<file path="config.mk">
export PLATFORM = asap7
export DESIGN_NAME = pkt_operand_streamer
export DESIGN_NICKNAME = d
export VERILOG_FILES = /design/src/rtl/pkt_operand_streamer.sv
export SDC_FILE = /design/constraint.sdc
export NUM_CORES = 1
export LEC_CHECK = 0
export BUFFER_PORTS_ARGS = -buffer_cell BUFx2_ASAP7_75t_R
export CORE_MARGIN = 1.2
export CORE_UTILIZATION = 35
export CORNER = TC
export CTS_BUF_LIST = BUFx4_ASAP7_75t_R BUFx8_ASAP7_75t_R
export DETAILED_ROUTE_END_ITERATION = 16
export GPL_TIMING_DRIVEN = 0
export HOLD_SLACK_MARGIN = 8.0
export PLACE_DENSITY = 0.53
export SYNTH_ARGS = -nofsm -noshare
export SYNTH_HDL_FRONTEND = slang
export SYNTH_SLANG_ARGS = --single-unit
</file>
<file path="constraint.sdc">
# times in ps, capacitances in fF
create_clock -name clk_i -period 2100 [get_ports clk_i]
set_input_delay 210 -clock clk_i [delete_from_list [all_inputs] [get_ports clk_i]]
set_output_delay 210 -clock clk_i [all_outputs]
set_load 5 [all_outputs]
</file>
<file path="src/rtl/pkt_operand_streamer.sv">
// Packet-word to operand-pair streamer: 2-entry word FIFO, 16-pair serialiser, registered A_s/B_s output.
// Optional stall counter output enabled by defining STREAMER_STALL_CNT_EN.
//
//   state  | meaning
//   S_IDLE | after reset, waiting for start_i
//   S_RUN  | accepting words and issuing pairs
//   S_DONE | LENGTH pairs issued, buffers flushed, waiting for start_i
module pkt_operand_streamer #(
    parameter int WORD_W = 255,
    parameter int LENGTH = 2000,
    parameter int CNT_W  = 32
) (
    input  logic              clk_i,
    input  logic              reset_i,
    input  logic              start_i,
    input  logic              pkt_valid_i,
    output logic              pkt_ready_o,
    input  logic [WORD_W-1:0] pkt_word_i,
    output logic [7:0]        A_s,
    output logic [7:0]        B_s,
    output logic              op_valid_o,
    input  logic              op_ready_i,
    output logic [CNT_W-1:0]  pair_cnt_o,
    output logic              done_o
`ifdef STREAMER_STALL_CNT_EN
    ,
    output logic [CNT_W-1:0]  stall_cnt_o
`endif
);

    localparam int               SR_W     = WORD_W + 1;
    localparam logic [CNT_W-1:0] LEN_C    = CNT_W'(LENGTH);
    localparam bit               LEN_ZERO = (LENGTH == 0);

    typedef enum logic [1:0] {S_IDLE, S_RUN, S_DONE} state_t;

    state_t state_q, state_d;

    logic [WORD_W-1:0] fifo_mem [2];
    logic              wr_ptr, rd_ptr;
    logic [1:0]        fifo_cnt;

    logic [SR_W-1:0]   sr_word;
    logic [3:0]        sr_idx;
    logic              sr_valid;

    logic run, push, pop, out_adv, hs, last_hs, sr_take, sr_last, flush;

    assign run         = (state_q == S_RUN);
    assign pkt_ready_o = run && (fifo_cnt < 2'd2);
    assign push        = pkt_valid_i && pkt_ready_o;
    assign out_adv     = !op_valid_o || op_ready_i;
    assign hs          = op_valid_o && op_ready_i;
    assign last_hs     = hs && ((pair_cnt_o + CNT_W'(1)) == LEN_C);
    assign flush       = start_i || last_hs;
    assign sr_last     = (sr_idx == 4'd15);
    assign sr_take     = run && sr_valid && out_adv && !last_hs;
    // Reload on the same edge the last pair moves out, so consecutive words have no bubble.
    assign pop         = run && !last_hs && (fifo_cnt != 2'd0) &&
                         (!sr_valid || (sr_take && sr_last));

    always_comb begin
        state_d = state_q;
        case (state_q)
            S_IDLE: if (start_i) state_d = LEN_ZERO ? S_DONE : S_RUN;
            S_RUN: begin
                if (start_i)      state_d = LEN_ZERO ? S_DONE : S_RUN;
                else if (last_hs) state_d = S_DONE;
            end
            S_DONE: if (start_i) state_d = LEN_ZERO ? S_DONE : S_RUN;
            default: state_d = S_IDLE;
        endcase
    end

    always_ff @(posedge clk_i or posedge reset_i) begin
        if (reset_i) begin
            state_q <= S_IDLE;
            done_o  <= 1'b0;
        end else begin
            state_q <= state_d;
            done_o  <= (state_d == S_DONE);
        end
    end

    always_ff @(posedge clk_i) begin
        if (push) fifo_mem[wr_ptr] <= pkt_word_i;
    end

    // A word offered in the start_i cycle is kept as the first word of the new run.
    always_ff @(posedge clk_i or posedge reset_i) begin
        if (reset_i) begin
            wr_ptr   <= 1'b0;
            rd_ptr   <= 1'b0;
            fifo_cnt <= 2'd0;
        end else if (start_i) begin
            rd_ptr   <= wr_ptr;
            wr_ptr   <= wr_ptr ^ push;
            fifo_cnt <= {1'b0, push};
        end else if (last_hs) begin
            rd_ptr   <= wr_ptr;
            fifo_cnt <= 2'd0;
        end else begin
            wr_ptr   <= wr_ptr ^ push;
            rd_ptr   <= rd_ptr ^ pop;
            fifo_cnt <= fifo_cnt + {1'b0, push} - {1'b0, pop};
        end
    end

    always_ff @(posedge clk_i or posedge reset_i) begin
        if (reset_i) begin
            sr_word  <= '0;
            sr_idx   <= 4'd0;
            sr_valid <= 1'b0;
        end else if (flush) begin
            sr_idx   <= 4'd0;
            sr_valid <= 1'b0;
        end else if (pop) begin
            sr_word  <= {1'b0, fifo_mem[rd_ptr]};
            sr_idx   <= 4'd0;
            sr_valid <= 1'b1;
        end else if (sr_take) begin
            sr_word  <= sr_word >> 16;
            sr_idx   <= sr_idx + 4'd1;
            if (sr_last) sr_valid <= 1'b0;
        end
    end

    // A_s/B_s keep their last values through underruns and after the run ends.
    always_ff @(posedge clk_i or posedge reset_i) begin
        if (reset_i) begin
            A_s        <= 8'd0;
            B_s        <= 8'd0;
            op_valid_o <= 1'b0;
        end else if (flush) begin
            op_valid_o <= 1'b0;
        end else if (run && out_adv) begin
            op_valid_o <= sr_valid;
            if (sr_valid) begin
                A_s <= sr_word[7:0];
                B_s <= sr_word[15:8];
            end
        end
    end

    always_ff @(posedge clk_i or posedge reset_i) begin
        if (reset_i)      pair_cnt_o <= '0;
        else if (start_i) pair_cnt_o <= '0;
        else if (hs)      pair_cnt_o <= pair_cnt_o + CNT_W'(1);
    end

`ifdef STREAMER_STALL_CNT_EN
    always_ff @(posedge clk_i or posedge reset_i) begin
        if (reset_i)      stall_cnt_o <= '0;
        else if (start_i) stall_cnt_o <= '0;
        else if (op_valid_o && !op_ready_i && (stall_cnt_o != '1))
            stall_cnt_o <= stall_cnt_o + CNT_W'(1);
    end
`endif

endmodule

</file>
<file path="asap7_excerpts/config.mk">
# Excerpt of asap7/config.mk
# A value set with ?= is a default, which the design's own settings replace.
export DONT_USE_CELLS          = *x1p*_ASAP7* *xp*_ASAP7*
export DONT_USE_CELLS          += SDF* ICG*
export PLACE_DENSITY ?= 0.60
export MIN_ROUTING_LAYER       ?= M2
export MIN_CLK_ROUTING_LAYER   ?= M4
export MAX_ROUTING_LAYER       ?= M7
</file>
<file path="asap7_excerpts/tech.lef">
# Excerpt of asap7/lef/asap7_tech_1x_201209.lef
LAYER M1
  TYPE ROUTING ;
  DIRECTION VERTICAL ;
  PITCH 0.036 ;
  WIDTH 0.018 ;
END M1
LAYER M2
  TYPE ROUTING ;
  DIRECTION HORIZONTAL ;
  WIDTH 0.018 ;
  PITCH 0.045 0.036 ;
END M2
LAYER M3
  TYPE ROUTING ;
  DIRECTION VERTICAL ;
  PITCH 0.036 ;
  WIDTH 0.018 ;
END M3
LAYER M4
  TYPE ROUTING ;
  DIRECTION HORIZONTAL ;
  PITCH 0.048 ;
  WIDTH 0.024 ;
END M4
LAYER M5
  TYPE ROUTING ;
  DIRECTION VERTICAL ;
  PITCH 0.048 ;
  WIDTH 0.024 ;
END M5
LAYER M6
  TYPE ROUTING ;
  DIRECTION HORIZONTAL ;
  PITCH 0.064 ;
  WIDTH 0.032 ;
END M6
LAYER M7
  TYPE ROUTING ;
  DIRECTION VERTICAL ;
  PITCH 0.064 ;
  WIDTH 0.032 ;
  TYPE ROUTING ;
  DIRECTION VERTICAL ;
END M7
# Excerpt of asap7/lef/asap7sc7p5t_28_R_1x_220121a.lef
SITE asap7sc7p5t
  CLASS CORE ;
  SIZE 0.054 BY 0.270 ;
END asap7sc7p5t
</file>
<file path="asap7_excerpts/setRC.tcl">
# Excerpt of asap7/setRC.tcl
# Resistance in kohm and capacitance in fF, per um of wire. Final timing uses extracted values instead.
set_layer_rc -layer M2 -resistance 4.62311E-02 -capacitance 1.84542E-01
set_layer_rc -layer M3 -resistance 3.63251E-02 -capacitance 1.53955E-01
set_layer_rc -layer M4 -resistance 2.03083E-02 -capacitance 1.89434E-01
set_layer_rc -layer M5 -resistance 1.93005E-02 -capacitance 1.71593E-01
set_layer_rc -layer M6 -resistance 1.18619E-02 -capacitance 1.76146E-01
set_layer_rc -layer M7 -resistance 1.25311E-02 -capacitance 1.47030E-01
set_wire_rc -signal -resistance 3.23151E-02 -capacitance 1.73323E-01
set_wire_rc -clock -resistance 5.13971E-02 -capacitance 1.44549E-01
</file>
<file path="asap7_excerpts/cells.lib">
/* Excerpt of the cell library that the flow read, with its values unchanged. It holds, for a
   selection of cell families, the type with the most instances after synthesis of run 1. Some cells
   of the worst setup path after synthesis of run 1 are included. Some of that path's arcs have
   their delay table, with only the index points near the path's slews and loads. Where several
   tables fit an arc's edges, the slowest sets its delay; tables that set no delay on this path are
   left out. The other tables are samples, cut to their first index points. Units and nominal
   conditions, the same in each file, are given once. Everything else is left out. */
/* asap7/lib/NLDM/asap7sc7p5t_AO_RVT_TT_nldm_211120.lib.gz */
library (asap7sc7p5t_AO_RVT_TT_nldm_211120) {
  delay_model : table_lookup;
  capacitive_load_unit (1,ff);
  leakage_power_unit : "1pW";
  time_unit : "1ps";
  voltage_unit : "1V";
  nom_temperature : 25;
  nom_voltage : 0.7;
  operating_conditions (PVT_0P7V_25C) {
    process : 1;
    temperature : 25;
    voltage : 0.7;
  }
  lu_table_template (delay_template_7x7_x1) {
    variable_1 : input_net_transition;
    variable_2 : total_output_net_capacitance;
  }
  cell (AO21x1_ASAP7_75t_R) {
    area : 0.08748;
    leakage_power () {
      value : 121.333;
    }
    pin (Y) {
      direction : output;
      function : "(A1 * A2) + (B)";
    }
    pin (A1) {
      direction : input;
      capacitance : 0.556025;
      rise_capacitance : 0.556025;
      fall_capacitance : 0.547479;
    }
    pin (A2) {
      direction : input;
      capacitance : 0.57002;
      rise_capacitance : 0.57002;
      fall_capacitance : 0.56961;
    }
    pin (B) {
      direction : input;
      capacitance : 0.570737;
      rise_capacitance : 0.56451;
      fall_capacitance : 0.570737;
    }
  }
  cell (AO221x1_ASAP7_75t_R) {
    area : 0.1458;
    pin (Y) {
      direction : output;
      function : "(A1 * A2) + (B1 * B2) + (C)";
      timing () {
        related_pin : "B2";
        timing_sense : positive_unate;
        timing_type : combinational;
        when : "(A1 * !A2 * B1 * !C)";
        cell_fall (delay_template_7x7_x1) {
          index_1 ("10, 20, 40");
          index_2 ("1.44, 2.88, 5.76");
          values ( \
            "32.323, 38.2752, 48.5892", \
            "35.1808, 41.1322, 51.4441", \
            "41.0643, 47.0071, 57.3157" \
          );
        }
      }
    }
    pin (A1) {
      direction : input;
      capacitance : 0.47191;
      rise_capacitance : 0.464921;
      fall_capacitance : 0.47191;
    }
    pin (A2) {
      direction : input;
      capacitance : 0.437606;
      rise_capacitance : 0.435392;
      fall_capacitance : 0.437606;
    }
    pin (B1) {
      direction : input;
      capacitance : 0.517836;
      rise_capacitance : 0.517645;
      fall_capacitance : 0.517836;
    }
    pin (B2) {
      direction : input;
      capacitance : 0.484954;
      rise_capacitance : 0.484954;
      fall_capacitance : 0.479405;
    }
    pin (C) {
      direction : input;
      capacitance : 0.481658;
      rise_capacitance : 0.475252;
      fall_capacitance : 0.481658;
    }
  }
}
/* asap7/lib/NLDM/asap7sc7p5t_INVBUF_RVT_TT_nldm_220122.lib.gz */
library (asap7sc7p5t_INVBUF_RVT_TT_nldm_211120) {
  lu_table_template (delay_template_7x7_x1) {
    variable_1 : input_net_transition;
    variable_2 : total_output_net_capacitance;
  }
  cell (BUFx2_ASAP7_75t_R) {
    area : 0.0729;
    leakage_power () {
      value : 136.426;
    }
    pin (Y) {
      direction : output;
      function : "A";
      timing () {
        related_pin : "A";
        timing_sense : positive_unate;
        timing_type : combinational;
        cell_fall (delay_template_7x7_x1) {
          index_1 ("10, 20, 40, 80");
          index_2 ("2.88, 5.76, 11.52");
          values ( \
            "23.2247, 28.4881, 38.1668", \
            "26.8191, 32.0155, 41.7962", \
            "33.4216, 38.7057, 48.4234", \
            "42.5447, 48.1008, 57.9234" \
          );
        }
      }
    }
    pin (A) {
      direction : input;
      capacitance : 0.534279;
      rise_capacitance : 0.534279;
      fall_capacitance : 0.53423;
    }
  }
}
/* asap7/lib/NLDM/asap7sc7p5t_SEQ_RVT_TT_nldm_220123.lib */
library (asap7sc7p5t_SEQ_RVT_TT_nldm_220123) {
  power_lut_template (passive_power_template_7x1) {
    variable_1 : input_transition_time;
  }
  cell (DFFHQNx1_ASAP7_75t_R) {
    area : 0.2916;
    leakage_power () {
      value : 229.737;
    }
    pin (QN) {
      direction : output;
      function : "IQN";
    }
    pin (CLK) {
      direction : input;
      capacitance : 0.474736;
      rise_capacitance : 0.474467;
      fall_capacitance : 0.474736;
      internal_power () {
        when : "(!D * !QN)";
        fall_power (passive_power_template_7x1) {
          index_1 ("5, 10");
          values ( \
            "0.573837, 0.570405" \
          );
        }
      }
    }
    pin (D) {
      direction : input;
      capacitance : 0.558822;
      rise_capacitance : 0.558822;
      fall_capacitance : 0.555706;
    }
    ff (IQN,IQNN) {
      clocked_on : "CLK";
      next_state : "!D";
    }
  }
}
/* asap7/lib/NLDM/asap7sc7p5t_SIMPLE_RVT_TT_nldm_211120.lib.gz */
library (asap7sc7p5t_SIMPLE_RVT_TT_nldm_211120) {
  lu_table_template (delay_template_7x7_x1) {
    variable_1 : input_net_transition;
    variable_2 : total_output_net_capacitance;
  }
  cell (AND2x2_ASAP7_75t_R) {
    area : 0.08748;
    leakage_power () {
      value : 149.786;
    }
    pin (Y) {
      direction : output;
      function : "(A * B)";
    }
    pin (A) {
      direction : input;
      capacitance : 0.483326;
      rise_capacitance : 0.483326;
      fall_capacitance : 0.470103;
    }
    pin (B) {
      direction : input;
      capacitance : 0.526322;
      rise_capacitance : 0.526025;
      fall_capacitance : 0.526322;
    }
  }
  cell (NOR2x1_ASAP7_75t_R) {
    area : 0.08748;
    leakage_power () {
      value : 82.0628;
    }
    pin (Y) {
      direction : output;
      function : "(!A * !B)";
      timing () {
        related_pin : "B";
        timing_sense : negative_unate;
        timing_type : combinational;
        cell_fall (delay_template_7x7_x1) {
          index_1 ("10, 20, 40, 80");
          index_2 ("0.72, 1.44");
          values ( \
            "9.06089, 11.5417", \
            "11.6821, 14.8341", \
            "15.2783, 19.5744", \
            "20.1884, 25.9605" \
          );
        }
      }
    }
    pin (A) {
      direction : input;
      capacitance : 1.00136;
      rise_capacitance : 0.963743;
      fall_capacitance : 1.00136;
    }
    pin (B) {
      direction : input;
      capacitance : 1.01718;
      rise_capacitance : 1.01718;
      fall_capacitance : 1.01471;
    }
  }
  cell (OR4x1_ASAP7_75t_R) {
    area : 0.10206;
    pin (Y) {
      direction : output;
      function : "(A) + (B) + (C) + (D)";
      timing () {
        related_pin : "D";
        timing_sense : positive_unate;
        timing_type : combinational;
        cell_fall (delay_template_7x7_x1) {
          index_1 ("10, 20");
          index_2 ("2.88, 5.76");
          values ( \
            "48.3407, 59.393", \
            "50.2253, 61.2706" \
          );
        }
      }
    }
    pin (A) {
      direction : input;
      capacitance : 0.596175;
      rise_capacitance : 0.596175;
      fall_capacitance : 0.592498;
    }
    pin (B) {
      direction : input;
      capacitance : 0.551855;
      rise_capacitance : 0.541074;
      fall_capacitance : 0.551855;
    }
    pin (C) {
      direction : input;
      capacitance : 0.547777;
      rise_capacitance : 0.537029;
      fall_capacitance : 0.547777;
    }
    pin (D) {
      direction : input;
      capacitance : 0.567232;
      rise_capacitance : 0.554792;
      fall_capacitance : 0.567232;
    }
  }
}
</file>
* Word-level counts from Yosys, hierarchy flattened
Memory sizes are Yosys's and may differ from the RTL's. Index checks and enable logic that the tools add are counted.
Cells by class: add/sub/neg operators 4, order comparisons 1, eq/ne operators 6, mux-type cells 25, bitwise logic cells 3, reductions and logical operators 29
Operators with widths (count):
- 2-to-1 mux 256 bit | 2
- 2-to-1 mux 32 bit | 2
- adder 32 x 1 -> 32 bit (second input constant) | 1
- == test 32 x 11 -> 1 bit (second input constant) | 1
- logical AND 1 bit | 12
- 2-to-1 mux 1 bit | 12
- 2-to-1 mux 4 bit | 3
- 2-to-1 mux 2 bit | 5
- nonzero test 2 bit | 4
- nonzero test 3 bit | 2
- adder 4 x 1 -> 4 bit (second input constant) | 1
- == test 2 bit (second input constant) | 2
- == test 4 bit (second input constant) | 1
- one-hot mux 2 bit (2 select lines) | 1
- AND reduction 2 bit | 2
- logical NOT 1 bit | 3
- logical OR 1 bit | 3
- AND reduction 3 bit | 1
- adder 2 x 1 -> 2 bit | 1
- == test 2 x 1 -> 1 bit (second input constant) | 1
- logical NOT 2 bit | 1
- less-than comparator 2 bit (second input constant) | 1
- != test 2 bit (second input constant) | 1
- OR reduction 2 bit | 1
- 3 further kinds | 4
Storage, ports and cells: bits in registers 317, memory bits (writable) 510, input bits 260, memories 1
Memory list:
- fifo_mem | words 2, bits a word 255, rd ports 1, clocked after Yosys merged registers in 0, write ports 1, line 39 | logic [WORD_W-1:0] fifo_mem [2];

* Longest topological paths before layout
Gate-level depths: netlist of run 1.
word-level depth 11, gate-level depth with buffers 14, depth with buffers taken out 8

* Worst setup path after synthesis of run 1
No wires, ideal clock.
kind in2reg, start point in op_ready_i, end point reg sr_word[239], setup time 27.8 ps, arrival time 557.0 ps, data required time 2072.2 ps, path slack 1515.2 ps, stages on the path 10, buffers on the path 4, cell sequence BUFx2 > NOR2x1 > OR4x1 > OR5x1 > AO221x1 > BUFx2 > OR3x1 > BUFx2 > BUFx3 > OAI22x1
On the way: word-level cells in the longest chain between the ends 9
RTL lines:
- start, declared | line 22 | input logic op_ready_i,
- logical AND 1 bit | line 53 | assign hs = op_valid_o && op_ready_i;
- logical AND 1 bit | line 54 | assign last_hs = hs && ((pair_cnt_o + CNT_W'(1)) == LEN_C);
- logical NOT 1 bit | line 57, 59
- logical AND 1 bit | line 57 | assign sr_take = run && sr_valid && out_adv && !last_hs;
- logical AND 1 bit | line 60 | (!sr_valid || (sr_take && sr_last));
- logical OR 1 bit | line 60
- logical AND 1 bit | line 59 | assign pop = run && !last_hs && (fifo_cnt != 2'd0) &&
- nonzero test 2 bit (no source line)
- AND reduction 2 bit (no source line)
- end signal, assigned | line 118 | sr_word <= {1'b0, fifo_mem[rd_ptr]};
- end signal, assigned | line 122 | sr_word <= sr_word >> 16;
- end, declared | line 43 | logic [SR_W-1:0] sr_word;
Parallel ways exist; a longest one is shown, timed or not. A chain may end at the register's enable or synchronous reset.

* Final worst setup path of run 1
start point reg pair_cnt_o[7], end point reg sr_word[189]
On the way: word-level cells in the longest chain between the ends 10
RTL lines:
- start, declared | line 23 | output logic [CNT_W-1:0] pair_cnt_o,
- start signal, assigned | line 148 | else if (hs) pair_cnt_o <= pair_cnt_o + CNT_W'(1);
- adder 32 x 1 -> 32 bit (*) | line 54
- == test 32 x 11 -> 1 bit (*) | line 54
- logical AND 1 bit (*) | line 54
- logical NOT 1 bit | line 57, 59
- logical AND 1 bit | line 57
- logical AND 1 bit | line 60
- logical OR 1 bit | line 60
- logical AND 1 bit | line 59
- nonzero test 2 bit (no source line)
- AND reduction 2 bit (no source line)
Every way passes the cells marked *; elsewhere a longest branch is shown, timed or not.

* Use of the excerpt's cells after synthesis of run 1
Cells by type:
- NOR2x1 | count 757, total area 66.222 µm²
- AO21x1 | count 543, total area 47.502 µm²
- DFFHQNx1 | count 510, total area 148.716 µm²
- BUFx2 | count 284, total area 20.704 µm²
- AND2x2 | count 273, total area 23.882 µm²
- OR4x1 | count 15, total area 1.531 µm²
- AO221x1 | count 2, total area 0.292 µm²
- types not in the excerpt (29) | count 1334, total area 250.193 µm²
- total | count 3718, total area 559.041 µm²

* Worst setup path after synthesis of run 1, arc by arc
No wires, ideal clock.
Launch: kind in2reg, arrival at the input port 210.0 ps
Arc by arc:
- BUFx2 | arc A -> Y, edges rise -> rise, slew at the input 0.0 ps, load capacitance 5.96 fF, arc delay 25.1 ps, output arrival 235.1 ps
- NOR2x1 | arc B -> Y, edges rise -> fall, slew at the input 29.8 ps, load capacitance 0.57 fF, arc delay 12.7 ps, output arrival 247.8 ps
- OR4x1 | arc D -> Y, edges fall -> fall, slew at the input 15.1 ps, load capacitance 4.61 fF, arc delay 56.0 ps, output arrival 303.7 ps
- OR5x1 | arc E -> Y, edges fall -> fall, slew at the input 40.3 ps, load capacitance 2.58 fF, arc delay 62.0 ps, output arrival 365.7 ps
- AO221x1 | arc B2 -> Y, edges fall -> fall, slew at the input 29.6 ps, load capacitance 2.17 fF, arc delay 41.0 ps, output arrival 406.7 ps
- BUFx2 | arc A -> Y, edges fall -> fall, slew at the input 22.0 ps, load capacitance 5.66 fF, arc delay 32.5 ps, output arrival 439.2 ps
- OR3x1 | arc C -> Y, edges fall -> fall, slew at the input 23.5 ps, load capacitance 0.53 fF, arc delay 30.9 ps, output arrival 470.1 ps
- BUFx2 | arc A -> Y, edges fall -> fall, slew at the input 11.1 ps, load capacitance 7.27 fF, arc delay 31.4 ps, output arrival 501.5 ps
- BUFx3 | arc A -> Y, edges fall -> fall, slew at the input 28.6 ps, load capacitance 11.16 fF, arc delay 36.9 ps, output arrival 538.4 ps
- OAI22x1 | arc B2 -> Y, edges fall -> rise, slew at the input 29.5 ps, load capacitance 0.56 fF, arc delay 18.6 ps, output arrival 557.0 ps
End of the path: arrival time 557.0 ps, data required time 2072.2 ps, path slack 1515.2 ps

==> results by group, run 1 <==
Cells and area
  – Share of cells above drive strength 1: between 20% and 30%
  – Layout net count: 4714
  – Layout Utilization: between 40 and 50%
  – FILL cells: ~8k
  – Synthesis-to-finish area growth: 13.88%
  – Diode count: 0

Power
  – Pleak: 462.3 nW
  – Peak supply drop: 0.8228 mV
  – PwrDens: between 3000 and 4000 nW/µm²

Clocking
  – H-tree Lvls: 3
  – Clock root buffer: BUFx8
  – Clock buffer depth: 3
  – TritonCTS clock tree: built
  – Clock latency on the worst-skew pair: between 100 and 150 ps
  – # resized after CTS: 0
  – Clock transition at path regs: around 14 ps
  – Clk sinks: just over 800
  – Post-CTS Setup Repair Bufs: 0
  – CTS Buf Count: ~110
  – Hold Buf Count CTS: 0

Placement
  – Placer Congestion: between 0.5 and 0.6
  – Post-DP HPWL: roughly 10 mm
  – Port bufs: roughly 310

Die
  – Total die area: roughly 1800 µm²
  – I/O pins: between 300 and 400
  – Initial Utilization: 35.30%
  – # rows: between 100 and 150
  – Die width: 42.37 µm
  – Die extent in y: between 40 and 50 µm
  – Core Area: between 1500 and 2000 µm²

Yosys
  – Cell taking the most area after synthesis: DFFHQNx1
  – Yosys warning total: 1
  – Synth cell types: 36
  – Synth top area share: roughly a quarter
  – Top post-synthesis cells by count: 757 x NOR2x1, 543 x AO21x1, 510 x DFFHQNx1
  – Mean area per synthesized cell: ~0.15 µm²
  – Mapped Cells: approximately 3.7k
  – Top_reg_cell synth: DFFHQNx1
  – Flops & latches, synth: between 800 and 900
  – Most frequent cell after synthesis: NOR2x1
  – Mapped Area: between 500 and 600 µm²
  – Largest cells by area after synthesis: DFFHQNx1 27%, DFFASRHQNx1 21%, NOR2x1 12%
  – Share of synthesized registers carrying an async set or reset: a little under two fifths
  – Seq/Total Area, Yosys: between 40% and 50%

Critical path
  – Crit Path Class: flop to flop
  – Critical Path Sink Type: flop
  – Worst EP required: between 2000 and 2500 ps
  – Critical Path AT: around 640 ps
  – CP Launch Type: flop
  – Critical path fanouts, max: 10

STA
  – Final worst path period share: between 20% and 30%
  – RSZ-0062 raised after global routing: no
  – Final Setup Violations: 0
  – Crit path time final: ~560 ps
  – Max_slew headroom: 54.98%
  – Post-Route Setup TNS: 0 ps
  – Final Hold Viols: 0
  – Peak Freq: 1781 MHz
  – Hold Worst Slack: between 50 and 60 ps
  – Slew at the pin closest to its max-slew limit: around 140 ps
  – Post-Route Skew: between 9 and 10 ps
  – Slew Limit Fails: 0

Global routing
  – Largest net degree at the start of global routing: 61
  – Grt ovf: 0
  – Tot GR Track Use: 9.423%
  – First-pass GRT wire length: between 20 and 25 mm
  – Number of global-route vias before repair: 33.82k

Routing
  – Final ANT Viol Nets: 0
  – Avg WL per Cell: slightly below 3 µm
  – Via count: about 37k
  – Initial DRC count: about 670
  – Drt via density: roughly 7.5
  – Drt first pass iters: 4
  – DRC violations left: 0
  – Routed WL: about 14 mm

Job
  – Max_cap viols: 0

Status
  – Status: finished, final reports clean

Min path
  – HP Class: flop to flop
-- stage by stage --
stage	power, mW	worst slack (ps)	instance area, µm²	std cells
floorplan	1.812	1017	572.8	4032
global placement	1.978	691.1	606.0	4708
detailed placement	1.978	1461	608.6	4714
CTS	2.389	1537	636.6	4909
global route	2.464	1524	636.6	4909
finish	2.373	1538	636.6	4909
-- sequential cells by signal, summed over array words and instances, names as in the netlist --
name        count
A_s             8
B_s             8
done_o          1
fifo_cnt        2
fifo_mem      510
op_valid_o      1
pair_cnt_o     32
rd_ptr          1
sr_idx          4
sr_valid        1
sr_word       255
state_q         1
wr_ptr          1
-- area by class of cell --
class / instances / area, µm² / area share (%)
Timing Repair Buffer: 314 / 25.08 / 3.939
Inverter: 62 / 2.756 / 0.4329
Tap cell: 368 / 10.73 / 1.686
Buffer: 323 / 28.23 / 4.434
Sequential cell: 825 / 268.1 / 42.12
Multi-Input combinational cell: 2507 / 259.9 / 40.83
Clock buffer: 161 / 25.54 / 4.012
Clock inverter: 34 / 2.449 / 0.3848
Tie cell: 315 / 13.78 / 2.164
-- report_power, final --
group / internal [mW] / total [mW] / switching, mW
registers: 0.845 / 1.03 / 0.184
logic: 0.442 / 0.929 / 0.487
clock network: 0.235 / 0.413 / 0.178
-- final timing paths --
kind	depth (start not counted)	endpoint	slack (ps)	from
setup / recovery	12	sr_word[189]$_DFFE_PP0P_	1538	pair_cnt_o[7]$_DFFE_PP0P_
hold / removal	1	B_s[7]$_DFFE_PP0P_	59	sr_word[15]$_DFFE_PP0P_
setup reg to reg	12	sr_word[189]$_DFFE_PP0P_	1538	pair_cnt_o[7]$_DFFE_PP0P_
hold reg to reg	1	B_s[7]$_DFFE_PP0P_	59	sr_word[15]$_DFFE_PP0P_
max in group asynchronous	5	pair_cnt_o[1]$_DFFE_PP0P_	1752	reset_i
min in group asynchronous	2	sr_word[88]$_DFFE_PP0P_	123	reset_i
-- layout by cell type (no fill, tap or decap), drive strengths merged, types with 2 or more instances in the layout --
master / count
BUF: 798
NOR2: 759
AO21: 543
DFFHQN: 510
DFFASRHQN: 315
TIEHI: 315
AND2: 273
OR3: 267
AOI21: 257
AOI221: 239
INV: 95
OA21: 22
OAI22: 20
NAND2: 18
XNOR2: 16
OR4: 15
OR2: 11
OAI21: 11
AND3: 11
OA211: 10
AND4: 9
AO32: 7
OR5: 4
NOR3: 4
AOI211: 3
AND5: 2
AO221: 2
XOR2: 2
-- cell families after synthesis --
logic type | count (synthesis) | synth area share [%]
AOI/OAI and AO/OA | 1116 | 24.30
xor gates and xnor gates | 18 | 0.5164
buffers and inverters | 385 | 5.534
DFF | 825 | 47.96
other | 1 | 0.007824
and+or+nand+nor | 1373 | 21.68
-- metal layers --
metal  part of all wire (%)  track usage [%]  routed length (µm)
M6                        0                0                   0
M3                       48            18.44                6847
M4                      7.0            2.269                1013
M7                        0                0                   0
M5                      3.9            2.676                 567
M2                       41            22.79                5959
-- critical path, stage by stage (launching register included) --
cell,delay [ps]
DFFASRHQNx1,76
OR5x1,52
BUFx3,29
OR4x1,59
OR3x1,44
XNOR2x2,35
AND5x1,40
AND4x1,36
BUFx6f,24
NOR3x2,24
BUFx3,38
BUFx2,45
AOI221x1,22
Note: power is estimated with default switching activity, not from simulation.
==> run 2: changes to the inputs <==
clock period = 579 ps   (was 2100 ps; I/O delays follow)
==> run 2 against run 1 <==
Against the previous run:
- worst hold slack got worse by 42 ps
- sequential power rose to 3.6 times the previous value
- sequential share of layout area fell by 4.3 points
- register-to-register slack got worse by 1500 ps
- critical path depth did not move
- final cell count rose by 21%
- clock-buffer cell count rose by 4
- die area did not move
- clock power rose to 3.7 times the previous value
- total power rose to 3.8 times the previous value
- clock skew fell by 2.0 ps
==> results by group, run 2 (synthesized netlist as in run 1, its figures left out) <==
Power
  – PwrDens: 12730 nW/µm² (+240%)
  – Peak supply drop: 3.188 mV (+290%)
  – Pleak: 531.5 nW (+15%)
  – Tot Pwr: 9.037 mW (+280%)

Critical path
  – CP startpoint: pair_cnt_o[7]$_DFFE_PP0P_
  – CP Launch Type: flop
  – Critical Path AT: 635 ps (-4 ps)
  – Critical path fanouts, max: 10 (unchanged)
  – Worst EP required: 655 ps (-1523 ps)
  – Crit Reg-Reg Startpoint: pair_cnt_o[7]$_DFFE_PP0P_
  – Critical Path Sink Type: flop
  – Crit Path Class: flop to flop

Clocking
  – Clk sinks: 825 (unchanged)
  – Hold Buf Count CTS: 982 (+982)
  – Clock buffer depth: 3 (unchanged)
  – Clock root buffer: BUFx8
  – # resized after CTS: 0 (unchanged)
  – Clock latency on the worst-skew pair: 102 ps (-2 ps)
  – Clock transition at path regs: 15 ps (about the same)
  – Post-CTS Setup Repair Bufs: 0 (unchanged)
  – TritonCTS clock tree: built
  – H-tree Lvls: 3 (unchanged)
  – CTS Buf Count: 107 (+0.94%)

Cells and area
  – Commonest non-fill, non-tap cells in the layout: 1610 x BUFx2, 757 x NOR2x1, 543 x AO21x1
  – Diode count: 0 (unchanged)
  – Layout net count: 5730 (+22%)
  – Number of flip-flops under the largest register name: 510 (unchanged)
  – Share of cells above drive strength 1: 39.29% (+14 points)
  – Largest Register: fifo_mem
  – Synthesis-to-finish area growth: 26.97%
  – Post-route insts no fill: 5924 (+21%)
  – Commonest non-fill, non-tap cell in the layout: BUFx2
  – Biggest registers after layout: fifo_mem (510), sr_word (255), pair_cnt_o (32)

Min path
  – HP Start: op_ready_i
  – HP Class: primary input to flop

STA
  – Final worst path period share: 96.60% (+70 points)
  – Hold Worst Slack: 17.22 ps (-42.18 ps)
  – Setup ws final: 19.71 ps (-1519 ps)
  – Slew Limit Fails: 0 (unchanged)
  – Max_slew headroom: 34.67% (-20 points)
  – Slew at the pin closest to its max-slew limit: 209.1 ps (+64.98 ps)
  – Final Setup Violations: 0 (unchanged)
  – Post-Route Setup TNS: 0 ps (unchanged)
  – RSZ-0062 raised after global routing: no
  – Final Hold Viols: 0 (unchanged)
  – Crit path time final: 559.3 ps (-2.251 ps)
  – Post-Route Skew: 7.338 ps (-2.046 ps)
  – Peak Freq: 1788 MHz (+0.40%)

Placement
  – Placer Congestion: 0.5651 (+0.66%)
  – Port bufs: 308 (unchanged)
  – Placed cells: 4711 (-0.064%)
  – Post-DP HPWL: 10.51 mm (+0.14%)
  – Worst slack, placed: 21.66 ps (-1440 ps)

Routing
  – Initial DRC count: 781 (+17%)
  – Routed WL: 15.09 mm (+4.9%)
  – DRC violations left: 0 (unchanged)
  – Drt via density: 7.000 (-7.1%)
  – Drt first pass iters: 7 (+3)
  – Avg WL per Cell: 2.548 µm (-13%)
  – Via count: 41.47k (+12%)
  – Final ANT Viol Nets: 0 (unchanged)

Die
  – Total die area: 1795 µm² (unchanged)
  – Die width: 42.37 µm (unchanged)
  – Die extent in y: 42.37 µm (unchanged)
  – I/O pins: 311 (unchanged)
  – Core Area: 1584 µm² (unchanged)
  – Initial Utilization: 35.30% (unchanged)
  – # rows: 147 (unchanged)

Global routing
  – First-pass GRT wire length: 22.27 mm (+6.5%)
  – Largest net degree at the start of global routing: 94 (+54%)
  – Grt ovf: 0 (unchanged)
  – Tot GR Track Use: 9.858% (+0.44 points)
  – Number of global-route vias before repair: 38.82k (+15%)

Job
  – Max_cap viols: 0 (unchanged)

Status
  – Status: finished, final reports clean
[run 2: path summary, 6_finish.rpt]
kind / end / cells after the start / slack (ps)
worst max register to register: sr_word[85]$_DFFE_PP0P_ / 12 / 20
worst max-delay path: sr_word[85]$_DFFE_PP0P_ / 12 / 20
worst min register to register: A_s[4]$_DFFE_PP0P_ / 1 / 57
max in group asynchronous: pair_cnt_o[26]$_DFFE_PP0P_ / 6 / 372
min in group asynchronous: sr_word[89]$_DFFE_PP0P_ / 5 / 27
worst min-delay path: pair_cnt_o[19]$_DFFE_PP0P_ / 3 / 17
[run 2: report_power, final]
| group | internal [mW] | switching [mW] |
|---|---|---|
| Clock | 0.875 | 0.645 |
| Combinational | 1.90 | 1.88 |
| Sequential | 3.07 | 0.670 |
| Total | 5.84 | 3.19 |
[run 2: critical path, cell delays in order, from the launching register on]
cell and delay, ps:
DFFASRHQNx1 75, OR5x1 52, BUFx3 28, OR4x1 60, OR3x1 45, XNOR2x2 35, AND5x1 40, AND4x1 36
BUFx6f 24, BUFx3 30, BUFx2 49, NOR2x1 24, AOI221x1 19
[run 2: through the flow]
step | area [µm²] | utilization, %
3_3_place_gp | 606.0 | 38.26
4_1_cts | 707.2 | 44.65
5_1_grt | 709.8 | 44.82
2_1_floorplan | 572.8 | -
6_report | 709.8 | 44.82
3_5_place_dp | 607.4 | 38.35
[run 2: routing by layer]
metal | GRT usage [%] | up-vias | wire length (µm)
M1 | - | 16040 | -
M2 | 23.13 | 23510 | 6217
M3 | 20.54 | 1552 | 7558
M4 | 2.070 | 372 | 806
M5 | 2.223 | 0 | 510
M6 | 0 | 0 | 0
M7 | 0 | - | 0
[run 2: area by class of cell]
type | instances | area, µm²
plain buffers | 323 | 28.23
clock buffers | 165 | 26.32
clock inverters | 30 | 1.939
fillers | 8174 | 874.0
inverters | 62 | 2.814
multi-input cells | 2507 | 259.9
flip-flops and latches | 825 | 268.1
well taps | 368 | 10.73
tie cells | 315 | 13.78
repair buffers | 1329 | 97.98
==> run 3: changes to the inputs <==
BUFFER_PORTS_ARGS = unset   (was -buffer_cell BUFx2_ASAP7_75t_R)
CAP_MARGIN = 0   (was unset)
DONT_BUFFER_PORTS = 1   (was unset)
PLACE_DENSITY = 0.51   (was 0.53)
==> run 3 against run 2 <==
Against the previous run:
- routed wire length about the same
- register-to-register slack about the same
- clock skew increased by 3.0 ps
- via count about the same
==> results by group, run 3 (synthesized netlist as in run 1, its figures left out) <==
Status
  – Status: finished, final reports clean

Global routing
  – Grt ovf: 0 (unchanged)
  – Number of global-route vias before repair: 37.29k (-3.9%)
  – Largest net degree at the start of global routing: 93 (-1.1%)
  – First-pass GRT wire length: 21.88 mm (-1.8%)
  – Tot GR Track Use: 9.762% (-0.096 points)

Routing
  – Avg WL per Cell: 2.565 µm (+0.69%)
  – Via count: 41.48k (+0.029%)
  – Drt first pass iters: 4 (-3)
  – DRC violations left: 0 (unchanged)
  – Drt via density: 7.049 (+0.71%)
  – Initial DRC count: 626 (-20%)
  – Routed WL: 15.09 mm (about the same)
  – M2 wire length: 6.217 mm (unchanged)
  – Final ANT Viol Nets: 0 (unchanged)
  – Routed M4 length: 845 µm (+4.8%)
  – DR top layer: M6
  – M3 Wirelength: 7.557 mm (about the same)

Placement
  – Port bufs: 0 (-100%)
  – Area after DPL: 584.9 µm² (-3.7%)
  – Post-DP HPWL: 10.44 mm (-0.65%)
  – Worst slack, placed: 18.95 ps (-2.711 ps)
  – Placer Congestion: 0.5734 (+1.5%)

Power
  – Pleak: 527.4 nW (-0.76%)
  – Tot Pwr: 9.308 mW (+3.0%)
  – PwrDens: 13150 nW/µm² (+3.3%)
  – Peak supply drop: 3.243 mV (+1.7%)

Critical path
  – Worst EP required: 658 ps (+3 ps)
  – CP Launch Type: flop
  – Critical Path Sink Type: flop
  – Critical path fanouts, max: 10 (unchanged)
  – CP dominant cell by count: OR4x1
  – Max stage delay on crit path: 83 ps (+8 ps)
  – Critical Path AT: 639 ps (+4 ps)
  – Crit-path slowest cell: DFFASRHQNx1
  – Top Family by Delay on Critical Path: simple AND/OR/NAND/NOR gates
  – CP cell instances: OR4x1 -> OR4x1 -> OR3x1 -> XNOR2x2 -> AND5x1 -> AND4x1 -> BUFx6f -> NOR3x2 -> BUFx3 -> BUFx2 -> AOI221x1
  – Crit Path Class: flop to flop
  – CP bufs+invs: 3 (-1)

Die
  – Initial Utilization: 35.30% (unchanged)
  – # rows: 147 (unchanged)
  – Die width: 42.37 µm (unchanged)
  – Core Area: 1584 µm² (unchanged)
  – Die extent in y: 42.37 µm (unchanged)
  – I/O pins: 311 (unchanged)
  – Total die area: 1795 µm² (unchanged)

Cells and area
  – Number of flip-flops under the largest register name: 510 (unchanged)
  – Largest Register: fifo_mem
  – Commonest non-fill, non-tap cell in the layout: BUFx2
  – Commonest non-fill, non-tap cells in the layout: 1568 x BUFx2, 757 x NOR2x1, 543 x AO21x1
  – Layout net count: 5689 (-0.72%)
  – Biggest registers after layout: fifo_mem (510), sr_word (255), pair_cnt_o (32)
  – Final Instance Area: 707.7 µm² (-0.30%)
  – Synthesis-to-finish area growth: 26.60%
  – Share of cells above drive strength 1: 38.87% (-0.42 points)
  – Diode count: 0 (unchanged)
  – Layout Utilization: 44.68% (-0.13 points)

STA
  – Final Hold Viols: 0 (unchanged)
  – Final worst path period share: 96.80% (+0.21 points)
  – Setup ws final: 18.52 ps (-1.195 ps)
  – Slew Limit Fails: 0 (unchanged)
  – Slew at the pin closest to its max-slew limit: 261.8 ps (+52.76 ps)
  – Final Setup Violations: 0 (unchanged)
  – Post-Route Setup TNS: 0 ps (unchanged)
  – RSZ-0062 raised after global routing: no
  – Post-Route Skew: 10.38 ps (+3.041 ps)
  – Crit path time final: 560.5 ps (+1.194 ps)
  – Max_slew headroom: 18.19% (-16 points)
  – Peak Freq: 1784 MHz (-0.21%)

Clocking
  – Clock buffer depth: 3 (unchanged)
  – CTS Buf Count: 106 (-0.93%)
  – H-tree Lvls: 3 (unchanged)
  – Clk sinks: 825 (unchanged)
  – TritonCTS clock tree: built
  – Clock transition at path regs: 16 ps (about the same)
  – Clock root buffer: BUFx8
  – Clock latency on the worst-skew pair: 108 ps (+5 ps)

Min path
  – HP Class: primary input to flop

Job
  – Max_cap viols: 0 (unchanged)
run 3: cell types whose count changed in the layout (fill, tap and decap cells not counted), sizes merged:
cell / before / now
BUF: 1817 / 1779
CKINVDC: 0 / 4
INV: 92 / 86
run 3: timing repair:
| action | in CTS | in global routing |
|---|---|---|
| hold buffers | 921 | 364 |
| endpoints found under the hold margin | 619 | 170 |
| endpoints found under the setup margin | 0 | 15 |
| setup buffers | 0 | 1 |
run 3: power breakdown:
part           switching [mW]  internal (mW)
logic                    1.95           2.10
clock network           0.656          0.863
registers               0.675           3.07
total                    3.28           6.03
run 3: final cells by class:
class | instances | area (µm²)
plain buffers | 323 | 28.23
clock buffers | 167 | 25.94
clock inverters | 28 | 3.003
fillers | 8201 | 876.1
inverters | 62 | 2.814
multi-input cells | 2507 | 259.9
flip-flops and latches | 825 | 268.1
well taps | 368 | 10.73
tie cells | 315 | 13.78
repair buffers | 1289 | 95.18
run 3: final timing paths:
path                                      startpoint                        end  slack [ps]  cells past startpoint
max                        pair_cnt_o[9]$_DFFE_PP0P_    sr_word[71]$_DFFE_PP0P_          19                     11
min                                   pkt_word_i[25]  fifo_mem[1][25]$_DFFE_PP_          24                      5
max reg2reg                pair_cnt_o[9]$_DFFE_PP0P_    sr_word[71]$_DFFE_PP0P_          19                     11
min reg2reg                  sr_word[13]$_DFFE_PP0P_         B_s[5]$_DFFE_PP0P_          58                      1
max in group asynchronous                    reset_i   sr_word[172]$_DFFE_PP0P_         372                      7
min in group asynchronous                    reset_i         B_s[6]$_DFFE_PP0P_          34                      6
run 3: layer usage:
layer  global-route usage [%]  vias to the layer above
M5                      2.477                        5
M1                          -                    15950
M6                          0                        0
M4                      2.668                      372
M7                          0                        -
M3                      19.88                     1698
M2                      22.64                    23450
run 3: worst min-delay path, delay by kind of cell:
kind | cells | cell delay, ps
buffers and inverters | 4 | 68
AOI/OAI and AO/OA | 1 | 20
run 3: through the flow:
stage                     hold slack, ps  std cells
final                              24.34       5884
after global routing               10.91       5884
after CTS                         -55.26       5519
after detailed placement           58.04       4403
after global placement             59.51       4400
after floorplan                    57.61       4032
